**src/rtl/fetch_sequencer.sv**
```systemverilog
// rtl/fetch_sequencer.sv - MIPS fetch sequencer: owns the PC, drives imem requests and the decode handoff
module fetch_sequencer #(
    parameter logic [31:0] RESET_PC = 32'h0040_0000
) (
    input  logic        clk,
    input  logic        reset,
    output logic        imem_req,
    output logic [31:0] imem_addr,
    input  logic        imem_ack,
    input  logic [31:0] imem_rdata,
    output logic        if_valid,
    output logic [31:0] if_instr,
    output logic [31:0] if_pc,
    output logic [31:0] if_pcplus4,
    input  logic        id_ready,
    input  logic        br_taken,
    input  logic [31:0] br_base,
    input  logic [15:0] br_imm,
    input  logic        jmp,
    input  logic [31:0] jmp_target,
    output logic        misalign_err
);

    typedef enum logic [1:0] {IDLE, FETCH, HOLD, FLUSH} state_t;

    state_t      state;
    logic [31:0] pc;
    logic [31:0] pending;
    logic [31:0] pc_inc;
    logic [31:0] br_target;
    logic [31:0] raw_target;
    logic [31:0] target;
    logic        redirect;
    logic        ack;

    assign pc_inc     = pc + 32'd4;
    assign redirect   = jmp | br_taken;
    assign br_target  = br_base + {{14{br_imm[15]}}, br_imm, 2'b00};
    assign raw_target = jmp ? jmp_target : br_target;
    assign target     = {raw_target[31:2], 2'b00};
    // An ack only means something while a request is actually outstanding.
    assign ack        = imem_req & imem_ack;

    always_ff @(posedge clk or posedge reset) begin
        if (reset) begin
            state        <= IDLE;
            pc           <= RESET_PC;
            pending      <= 32'd0;
            imem_req     <= 1'b0;
            imem_addr    <= RESET_PC;
            if_valid     <= 1'b0;
            if_instr     <= 32'd0;
            if_pc        <= 32'd0;
            if_pcplus4   <= 32'd0;
            misalign_err <= 1'b0;
        end else begin
            if (redirect && (raw_target[1:0] != 2'b00)) begin
                misalign_err <= 1'b1;
            end
            case (state)
                IDLE: begin
                    state    <= FETCH;
                    imem_req <= 1'b1;
                    if (redirect) begin
                        pc        <= target;
                        imem_addr <= target;
                    end else begin
                        imem_addr <= pc;
                    end
                end
                FETCH: begin
                    if (redirect) begin
                        // A request that has not completed cannot be withdrawn; park the target.
                        if (ack) begin
                            pc        <= target;
                            imem_addr <= target;
                        end else begin
                            pending <= target;
                            state   <= FLUSH;
                        end
                    end else if (ack) begin
                        if_instr   <= imem_rdata;
                        if_pc      <= pc;
                        if_pcplus4 <= pc_inc;
                        pc         <= pc_inc;
                        if_valid   <= 1'b1;
                        imem_req   <= 1'b0;
                        state      <= HOLD;
                    end
                end
                HOLD: begin
                    if (redirect) begin
                        if_valid  <= 1'b0;
                        pc        <= target;
                        imem_addr <= target;
                        imem_req  <= 1'b1;
                        state     <= FETCH;
                    end else if (id_ready) begin
                        if_valid  <= 1'b0;
                        imem_addr <= pc;
                        imem_req  <= 1'b1;
                        state     <= FETCH;
                    end
                end
                FLUSH: begin
                    if (redirect) begin
                        pending <= target;
                    end
                    if (ack) begin
                        pc        <= redirect ? target : pending;
                        imem_addr <= redirect ? target : pending;
                        state     <= FETCH;
                    end
                end
                default: begin
                    state <= IDLE;
                end
            endcase
        end
    end

endmodule
```
**config.mk**
```make
export PLATFORM = asap7
export DESIGN_NAME = fetch_sequencer
export DESIGN_NICKNAME = d
export VERILOG_FILES = /design/src/rtl/fetch_sequencer.sv
export SDC_FILE = /design/constraint.sdc
export NUM_CORES = 1
export LEC_CHECK = 0
export BUFFER_PORTS_ARGS = -buffer_cell BUFx2_ASAP7_75t_R
export CORE_ASPECT_RATIO = 1.4
export CORE_MARGIN = 0.75
export CORE_UTILIZATION = 49
export CORNER = BC
export DETAILED_ROUTE_END_ITERATION = 6
export PLACE_DENSITY_LB_ADDON = 0.12
export SETUP_SLACK_MARGIN = 15.0
export SLEW_MARGIN = 20
export SYNTH_ARGS = -nofsm -noshare
export SYNTH_HDL_FRONTEND = slang
export SYNTH_SLANG_ARGS = --single-unit
```
**constraint.sdc**
```tcl
# times in ps, capacitances in fF
create_clock -name clk -period 1350 [get_ports clk]
set_input_delay 202.5 -clock clk [delete_from_list [all_inputs] [get_ports clk]]
set_output_delay 202.5 -clock clk [all_outputs]
set_load 10 [all_outputs]
```
# Yosys cells after proc, flatten, opt, wreduce, memory -nomap -nowiden
# Cells that the tools add are included.
# Widths: inputs -> output; s select.
[totals]
regBits = 197
latchBits = 0
ramBits = 0
rom_bits = 0
out_inout_bits = 131
wordCells = 72
n_memories = 0
[classes]
add_sub_neg = 2
mul = 0
div = 0
n_lt_le_gt_ge = 0
eq_ne = 11
shifts = 0
n_mux = 32
n_bitwise = 3
reduce_logical = 14
[ops]
columns = ["cell", "count"]
rows = [
  ["$mux 32", 12],
  ["$pmux 32 s4", 1],
  ["$pmux 32 s3", 1],
  ["$pmux 32 s2", 1],
  ["$add 32x3->32 const B", 1],
  ["$add 32x32->32", 1],
  ["$reduce_and 4->1", 4],
  ["$mux 2", 6],
  ["$ne 2x2->1 const B", 5],
  ["$ne 3x3->1 const B", 3],
  ["$mux 1", 8],
  ["$pmux 2 s4", 1],
  ["$reduce_and 3->1", 2],
  ["$reduce_bool 2->1", 3],
  ["$eq 2x2->1 const B", 2],
  ["$pmux 1 s3", 1],
  ["$reduce_bool 3->1", 1],
  ["$eq 2x1->1 const B", 1],
  ["$logic_not 2->1", 1],
  ["$pmux 1 s2", 1],
  ["$reduce_and 2->1", 1],
  ["$reduce_or 2->1", 1],
  ["$and 1x1->1", 1],
  ["$logic_and 1x1->1", 1],
  ["2 further kinds", 2],
]

# Logic depth before layout (Yosys ltp)
# Gate-level depths: netlist (run 1).
[logic_depth]
depth_word = 5
ltp_mapped = 11
depth_no_buf = 11

# Worst setup path before layout (run 1)
# OpenSTA, ideal clock, no wires.
[synth_timing]
kind = "input to register"
startpoint = "in br_imm[15]"
endpoint = "reg pc[31]"
arrival_time_ps = 425.4
path_slack_ps = 909.9
stages = 11
path_buffers = 2
path_cell_list = "BUFx2 INVx1 BUFx2 OR4x1 AO221x1 NOR3x1 AND2x2 AO211x2 XNOR2x2 OA211x2 OA31x2"
[synth_between]
elab_chain_len = 5
elab_cells_between_ends = 8
cone_classes = "add/sub: 1; mux: 7"
[synth_rtl]
columns = ["item", "line_no", "rtl"]
rows = [
  ["from (decl)", "18", "input logic [15:0] br_imm,"],
  ["$add 32x32->32 *", "38", "assign br_target = br_base + {{14{br_imm[15]}}, br_imm, 2'b00};"],
  ["$mux 32 *", "39", "assign raw_target = jmp ? jmp_target : br_target;"],
  ["$mux 32, on equally long branches", "74, 64, 92", ""],
  ["$mux 32, on equally long branches", "72, 109", ""],
  ["$pmux 32 s3 *", "60", "case (state)"],
  ["to (signal assigned)", "65", "pc <= target;"],
  ["to (signal assigned)", "75", "pc <= target;"],
  ["to (signal assigned)", "85", "pc <= pc_inc;"],
  ["to (decl)", "27", "logic [31:0] pc;"],
]
# Mark *: on every way between the ends. The rest lies on a longest branch, timed or not. The select of a mux whose other input is x is not followed.
# A chain may end at the register's enable or synchronous reset.

# Final worst setup path (run 1)
[layout_timing]
startpoint = "in br_taken"
endpoint = "reg if_pcplus4[8]"
[layout_between]
elab_chain_len = 3
[layout_rtl]
columns = ["item", "line_no", "rtl"]
rows = [
  ["from (decl)", "16", "input logic br_taken,"],
  ["$or 1x1->1", "37", "assign redirect = jmp | br_taken;"],
  ["$not 1->1 (no line)", "n/a", ""],
  ["$reduce_and 3->1 (no line)", "n/a", ""],
  ["to (signal assigned)", "84", "if_pcplus4 <= pc_inc;"],
  ["to (decl)", "14", "output logic [31:0] if_pcplus4,"],
]
# Every way passes these cells.

==> results of run 1 <==
## cells by family after synthesis
kind of cell             share of synthesized area
AO/OA/AOI/OAI                                0.277
XOR/XNOR                                    0.0618
adder cells (fa/ha/maj)                    0.00740
buffers and inverters                       0.0841
flip-flops                                   0.395
other                                     0.000234
AND/OR/NAND/NOR                              0.174
## worst paths after layout
kind / from / endpoint / slack (ps) / cells after the start
max: br_taken / if_pcplus4[8] / 786 / 8
min: pending[24] / pending[24] / 39 / 1
max reg2reg: state[0] / if_pcplus4[8] / 915 / 7
min reg2reg: pending[24] / pending[24] / 39 / 1
max in group asynchronous: reset / imem_addr[22] / 1004 / 3
min in group asynchronous: reset / if_pcplus4[2] / 165 / 2
## cells in the mapped netlist (2+ instances only)
cell         count
OAI21x1         21
OAI22x1         17
AO22x1          11
AOI211x1         3
AO32x1           9
OA221x2          2
OA33x2           3
DFFASRHQNx1    195
OA21x2         126
OA222x2          6
MAJx2            9
XNOR2x2         34
AO31x2           2
AO221x1         25
OR4x1           20
AND4x1          13
OR2x2           49
OA211x2         33
OR3x1           38
AND2x2          95
AOI221x1         3
AND3x1          25
BUFx2          100
XOR2x2          37
OA31x2           6
AO21x1         133
NOR2x1          31
NOR3x1           2
AND5x1           3
NAND3x1          2
OA22x2          11
BUFx3            4
INVx1          185
AOI21x1         43
AOI22x1          4
OR5x1            9
NAND2x1         72
## sequential cells by signal, indices dropped and copies added (netlist names)
| name | count |
|---|---|
| if_instr | 32 |
| imem_req | 1 |
| state | 2 |
| pending | 32 |
| pc | 32 |
| misalign_err | 1 |
| if_valid | 1 |
| if_pc | 32 |
| imem_addr | 32 |
| if_pcplus4 | 30 |
## critical path, stage by stage
cell	delay, ps
BUFx2	21
NOR2x1	54
AND3x1	27
BUFx3	44
AND2x2	62
BUFx3	50
AND2x2	46
AOI21x1	9
## cell type report
cell class                 instances  area [um2]
fill                            2102         159
multi-input combinational        901        97.4
sequential                       195        73.9
timing repair buffer             254        18.6
tie                              195        8.53
inverter                         185        8.12
clock buffer                      24        6.66
tap                              170        4.96
clock inverter                     6       0.496
## routing by layer
layer  wire (um)  part of all wire
M7             0                 0
M6             0                 0
M4           514              0.12
M5            75             0.017
M2          1680              0.38
M3          2180              0.49
## layout by cell type, fill, tap and decap left out, types with 21 or more instances in the layout
cell type	synthesis	final
OA211x2	33	33
DFFASRHQNx1	195	195
NOR2x1	31	31
INVx1	185	184
XNOR2x2	34	34
OR2x2	49	49
AO21x1	133	133
AND3x1	25	25
OA21x2	126	126
AND2x2	95	95
AOI21x1	43	43
TIEHIx1	1	195
XOR2x2	37	37
NAND2x1	72	71
AO221x1	25	25
OR3x1	38	38
OAI21x1	21	21
BUFx2	100	249
## per-stage QoR
stage / hold slack [ps] / setup slack, ps
3_5_place_dp: 38.8 / 768
5_1_grt: 40.4 / 796
4_1_cts: 39.3 / 828
6_report: 39.4 / 786
2_1_floorplan: 36.9 / 641
3_3_place_gp: 38.3 / 777
## power breakdown
group          switching [W]  internal [W]
logic               0.000279      0.000180
registers          0.0000594      0.000267
clock network      0.0000875      0.000143
total               0.000426      0.000589
==> impl_metrics.yaml, run 1 <==
worst_setup_path:
  cp.arrival_ps: 604
  critPathRequiredTime_ps: 1390
  critPathCaptureType: "register"
  path_class: "primary input to register"
  critPathLaunchType: "primary input"
  path_max_fanout: 73
timing:
  setup_total_negative_slack_ps: 0
  fin_skew_ps: 9.11
  setup_viol: 0
  fmax_mhz: 1770
  rsz0062_at_grt: "no"
  fin_crit_ps: 564
  slew_violations: 0
  finalCritPeriodShare: 0.418
  max_slew_margin: 0.224
  worst_pin_slew_ps: 248
  final_hold_viol_count: 0
yosys:
  syn_avg_cell_area_um2: 0.135
  synth_top_cell_by_area: "DFFASRHQNx1"
  async_flop_share: 1.00
  synthesis.area_um2: 187
  synthTopCellsByArea: "DFFASRHQNx1 40%, OA21x2 6.9%, AO21x1 6.2%"
  synth_warnings: 1
  yosysSeqAreaShare: 0.395
  synthFlopType: "DFFASRHQNx1"
  synth_seq_cells: 195
  synth_top_area_share: 0.395
  synth.distinct_cells: 42
  synthCells: 1386
drt:
  wl_per_cell_um: 2.31
  first_iter_violations: 352
  wl_um: 4450
  dr_total_vias: 14200
  viasPerCell: 7.36
  first_pass_iters: 4
  drtAntennaViolNets: 0
  drcViolationCount: 0
cells_and_area:
  nets: 1868
  final_util: 0.579
  post-route-cell-area_um2: 219
  drive_gt1_frac: 0.398
  final_cell_count_no_fill: 1930
  diodes: 0
  syn_to_final_growth_pct: 16.9
outcome:
  status: "completed"
grt:
  grt_pass1_vias: 12700
  m2_usage: 0.290
  grt.overflow.total: 0
  grt_max_degree: 74
  busiest_layer: "M2"
  grtUsageTotal: 0.121
  use_m3: 0.243
  use_m4: 0.0370
  grt_pass1_wl_um: 6890
clock_tree:
  clock_latency_ps: 63
  clock-sinks: 195
  ctsRootBufferMaster: "BUFx8"
  clk_pin_slew_worst_paths_ps: 11
  cts_made_buffers: 17
  ctsResizeCount: 0
  cts_buffer_depth: 2
  htree_levels: 4
  hold_buffers: 0
  postCtsSetupBuffers: 0
  cts_tree: "done"
power_and_ir_drop:
  powerDensity_nw_per_um2: 4640
  vdd_drop_max_mv: 2.67
  power_w: 0.00102
  power_leakage_nw: 119
min_path:
  min_path_type: "register to register"
placed_design:
  portBuffers: 248
  hpwlAfterDp_um: 3350
  post_dp_cell_area_um2: 212
  globalplace.congestion: 0.574
  dpl.cell_count: 1900
die:
  dieArea_um2: 443
  die_y_um: 24.6
  ioPinCount: 249
  fp-row-count: 85
  die_w_um: 18.0
  start_util: 0.495
  core_area_um2: 378
flow_run:
  cap_violations: 0
Note: power is estimated with default switching activity, not from simulation.
==> inputs of run 2 (changes only) <==
- clock period: 1350 -> 530 ps (I/O delays scaled with it)
==> run 2 against run 1 <==
  * Utilization up 0.18 points
  * Via count up 0.44%
  * Sequential power rose to 2.6 times the previous value
  * Die area unchanged
  * Cell count up 0.47%
  * Combinational power rose to 2.5 times the previous value
  * Sequential share of layout area down 0.10 points
  * Power rose to 2.5 times the previous value
  * Critical path depth up 1
  * Sequential cell count unchanged
  * First-iteration DRC count up 22%
  * Count of clock-buffer cells in the layout up 2
==> impl_metrics.yaml, run 2 (same netlist as run 1, synthesis figures left out) <==
timing:
  rsz0062_at_grt: "no"
  final_hold_viol_count: 0
  fin_crit_ps: 385
  slew_violations: 0
  fmax_mhz: 2600
  worst_pin_slew_ps: 217
  setup_total_negative_slack_ps: 0
  finalCritPeriodShare: 0.726
  max_slew_margin: 0.323
  setup_viol: 0
  fin_skew_ps: 5.98
clock_tree:
  ctsResizeCount: 0
  hold_buffers: 0
  clock_latency_ps: 63
  cts_made_buffers: 17
  cts_buffer_depth: 2
  cts_tree: "done"
  ctsRootBufferMaster: "BUFx8"
  postCtsSetupBuffers: 0
  htree_levels: 4
  clock-sinks: 195
  clk_pin_slew_worst_paths_ps: 11
drt:
  wl_um: 4560
  first_iter_violations: 428
  wl_per_cell_um: 2.35
  drcViolationCount: 0
  first_pass_iters: 4
  dr_total_vias: 14300
  drtAntennaViolNets: 0
  viasPerCell: 7.36
die:
  die_y_um: 24.6
  dieArea_um2: 443
  die_w_um: 18.0
  core_area_um2: 378
  start_util: 0.495
  fp-row-count: 85
  ioPinCount: 249
worst_setup_path:
  cp_cell_sequence: "OR5x1, OR5x1, OR5x1, OR2x2, OR4x1, OR3x1, XOR2x2, AO21x1, OA31x2"
  critPathRequiredTime_ps: 574
  cp.arrival_ps: 429
  crit_top_cell: "OR5x1"
  crit_slowest_cell: "DFFASRHQNx1"
  max_stage_delay_ps: 63
  critPathCaptureType: "register"
  path_class: "register to register"
  path_max_fanout: 8
  critPathLaunchType: "register"
power_and_ir_drop:
  vdd_drop_max_mv: 7.50
  power_leakage_nw: 120
  powerDensity_nw_per_um2: 11800
placed_design:
  portBuffers: 248
  globalplace.congestion: 0.574
  post_dp_cell_area_um2: 212
  hpwlAfterDp_um: 3430
cells_and_area:
  post-route-cell-area_um2: 219
  diodes: 0
  layout_common_cells: "252 x BUFx2, 195 x DFFASRHQNx1, 195 x TIEHIx1, 184 x INVx1, 133 x AO21x1"
  drive_gt1_frac: 0.401
  syn_to_final_growth_pct: 17.3
  nets: 1875
  final_common_cell: "BUFx2"
min_path:
  min_path_type: "primary input to async pin"
grt:
  grt_max_degree: 87
  grt.overflow.total: 0
  grtUsageTotal: 0.123
  grt_pass1_vias: 12700
  grt_pass1_wl_um: 6980
outcome:
  status: "completed"
flow_run:
  cap_violations: 0
## run 2: cell count changes in the layout (fill, tap and decap cells not counted)
cell,previous run,this run
INVx3,4,3
INVx4,2,3
BUFx12,4,2
BUFx6f,0,2
BUFx2,249,252
BUFx3,6,11
BUFx8,3,4
## run 2: routing by layer
metal | routed length (um) | vias up | GRT usage
M1 | - | 5255 | -
M2 | 1670 | 7871 | 0.298
M3 | 2220 | 1053 | 0.245
M4 | 561 | 96 | 0.0351
M5 | 101 | 0 | 0.0268
M6 | 0 | 0 | 0
M7 | 0 | - | 0
## run 2: final timing paths
path	startpoint	endpoint	slack (ps)	cells past startpoint
max	pc[2]	pc[31]	145	9
min	reset	if_instr[30]	25	2
max reg2reg	pc[2]	pc[31]	145	9
min reg2reg	if_pcplus4[21]	if_pcplus4[21]	39	1
max in group asynchronous	reset	if_pc[14]	347	3
min in group clk	imem_rdata[22]	if_instr[22]	32	2
## run 2: worst max-delay path: cells and delay by family, from the launching register on
family / cells / cell delay, ps
simple gates: 6 / 238
flops: 1 / 63
compound gates: 2 / 35
xor+xnor: 1 / 28
## run 2: per-stage QoR
stage / util / hold WS (ps) / worst slack [ps] / power (W) / std cells
4_1_cts: 0.580 / 30.4 / 145 / 0.00259 / 1939
3_5_place_dp: 0.562 / 39.1 / 151 / 0.00201 / 1907
5_1_grt: 0.580 / 29.6 / 135 / 0.00265 / 1939
6_report: 0.580 / 25.5 / 145 / 0.00258 / 1939
3_3_place_gp: 0.562 / 38.4 / 155 / 0.00200 / 1907
2_1_floorplan: - / 36.9 / 181 / 0.00181 / 1580
## run 2: where the power goes
group	leakage (nW)	total, W	internal (W)	switching [W]
Sequential	21.9	0.000835	0.000679	0.000155
Clock	6.82	0.000579	0.000355	0.000224
Combinational	91.4	0.00117	0.000455	0.000710
Total	120	0.00258	0.00149	0.00109
## run 2: cell type report
type	count	area (um2)
multi-input combinational	901	97.4
tap	170	4.96
sequential	195	73.9
timing repair buffer	261	19.3
tie	195	8.53
inverter	185	8.14
clock inverter	6	0.496
fill	2152	159
clock buffer	26	6.59
==> inputs of run 3 (changes only) <==
- clock period: 530 -> 350 ps (I/O delays scaled with it)
==> run 3 against run 2 <==
  * Non-clock buffer count up 36
  * Clock power rose by 53%
  * Design area up 1.8%
  * Clock skew is essentially flat
  * Power is 54% higher
  * Count of clock-buffer cells in the layout decreased by 3
  * Via count down 0.30%
==> impl_metrics.yaml, run 3 (same netlist as run 1, synthesis figures left out) <==
cells_and_area:
  drive_gt1_frac: 0.413
  final_util: 0.591
  seqCellArea_um2: 73.9
  nets: 1911
  multiInputGateArea_um2: 97.4
  layout_common_cells: "250 x BUFx2, 195 x DFFASRHQNx1, 195 x TIEHIx1, 184 x INVx1, 133 x AO21x1"
  diodes: 0
  final_common_cell: "BUFx2"
  final_cell_count_no_fill: 1975
  syn_to_final_growth_pct: 19.4
  fillers: 2094
clock_tree:
  clock-sinks: 195
  cts_made_buffers: 17
  clock_latency_ps: 61
  clk_pin_slew_worst_paths_ps: 11
  cts_buffer_depth: 2
  htree_levels: 4
  cts_tree: "done"
  ctsRootBufferMaster: "BUFx8"
die:
  start_util: 0.495
  fp-row-count: 85
  dieArea_um2: 443
  die_w_um: 18.0
  core_area_um2: 378
  ioPinCount: 249
  die_y_um: 24.6
drt:
  wl_m3_um: 2210
  first_pass_iters: 4
  drcViolationCount: 0
  wl_um: 4490
  wl_m2_um: 1690
  first_iter_violations: 364
  wl_per_cell_um: 2.27
  drtAntennaViolNets: 0
  dr_total_vias: 14200
  viasPerCell: 7.21
  dr_wl_m4_um: 508
worst_setup_path:
  rr_startpoint: "pc[5]"
  critPathRequiredTime_ps: 394
  path_class: "register to register"
  crit_top_cell: "OR5x1"
  cp-startpoint: "pc[5]"
  crit_slowest_cell: "OR5x1"
  path_max_fanout: 5
  critPathCaptureType: "register"
  max_stage_delay_ps: 43
  critPathLaunchType: "register"
  cp_cell_sequence: "OR5x1, OR5x1, OR5x1, OR2x2, OR4x1, OR3x1, XOR2x2, AO21x1, OA31x2"
  cp.arrival_ps: 372
power_and_ir_drop:
  power_leakage_nw: 124
  power_w: 0.00396
  powerDensity_nw_per_um2: 17800
  vdd_drop_max_mv: 12.9
placed_design:
  portBuffers: 248
  globalplace.congestion: 0.593
  dpl.cell_count: 1937
  hpwlAfterDp_um: 3490
min_path:
  hold_start: "imem_rdata[31]"
  min_path_type: "primary input to register"
flow_run:
  cap_violations: 0
timing:
  fin_skew_ps: 5.94
  fmax_mhz: 3040
  setup_total_negative_slack_ps: 0
  max_slew_margin: 0.472
  worst_pin_slew_ps: 169
  slew_violations: 0
  rsz0062_at_grt: "no"
  holdWs_ps: 6.00
  fin_crit_ps: 329
  final_hold_viol_count: 0
  finalCritPeriodShare: 0.939
  setup_viol: 0
grt:
  grt_max_degree: 75
  grt_pass1_vias: 12600
  grt_pass1_wl_um: 6880
  grt.overflow.total: 0
  grtUsageTotal: 0.121
outcome:
  status: "completed"
-- run 3: routing by layer --
metal,vias up,part of all wire,track usage
M1,5326,-,-
M2,7884,0.38,0.295
M3,929,0.49,0.244
M4,91,0.11,0.0330
M5,2,0.018,0.0228
M6,0,0,0
M7,-,0,0
-- run 3: worst max-delay path, delay by kind of cell (launching register included) --
kind,cells,cell delay [ps]
and+or+nand+nor,6,206
AOI/OAI and AO/OA,2,35
xor gates and xnor gates,1,27
DFF,1,42
-- run 3: final cells by class --
class                   count  share of cell area
inverters                 185              0.0364
well taps                 170              0.0222
repair buffers            297               0.102
clock buffers              23              0.0288
multi-input cells         901               0.436
tie cells                 195              0.0382
flip-flops and latches    195               0.331
clock inverters             9             0.00451
-- run 3: repair_timing --
item / in CTS / in global routing
setup buffers: 0 / 5
hold endpoints to repair: 5 / 0
gates resized for setup: 0 / 0
hold buffers: 1 / 0
setup endpoints to repair: 0 / 2
-- run 3: per-stage QoR --
| stage | cell area, um2 | worst slack (ps) |
|---|---|---|
| 2_1_floorplan | 196 | 15.0 |
| 3_3_place_gp | 215 | 23.9 |
| 5_1_grt | 223 | 15.7 |
| 3_5_place_dp | 215 | 22.0 |
| 4_1_cts | 223 | 15.7 |
| 6_report | 223 | 21.2 |
-- run 3: power by group --
part	leakage (nW)	internal (W)	switching, W	total, W
Sequential	21.9	0.00103	0.000178	0.00121
Combinational	95.6	0.000729	0.00114	0.00187
Clock	6.99	0.000538	0.000350	0.000888
-- run 3: worst paths after layout --
check	end	slack (ps)	cells after the start
max	pc[31]	21	9
min	if_instr[31]	6	2
max reg2reg	pc[31]	21	9
min reg2reg	if_pcplus4[21]	38	1
max in group asynchronous	pending[30]	244	4
min in group asynchronous	if_instr[28]	10	3
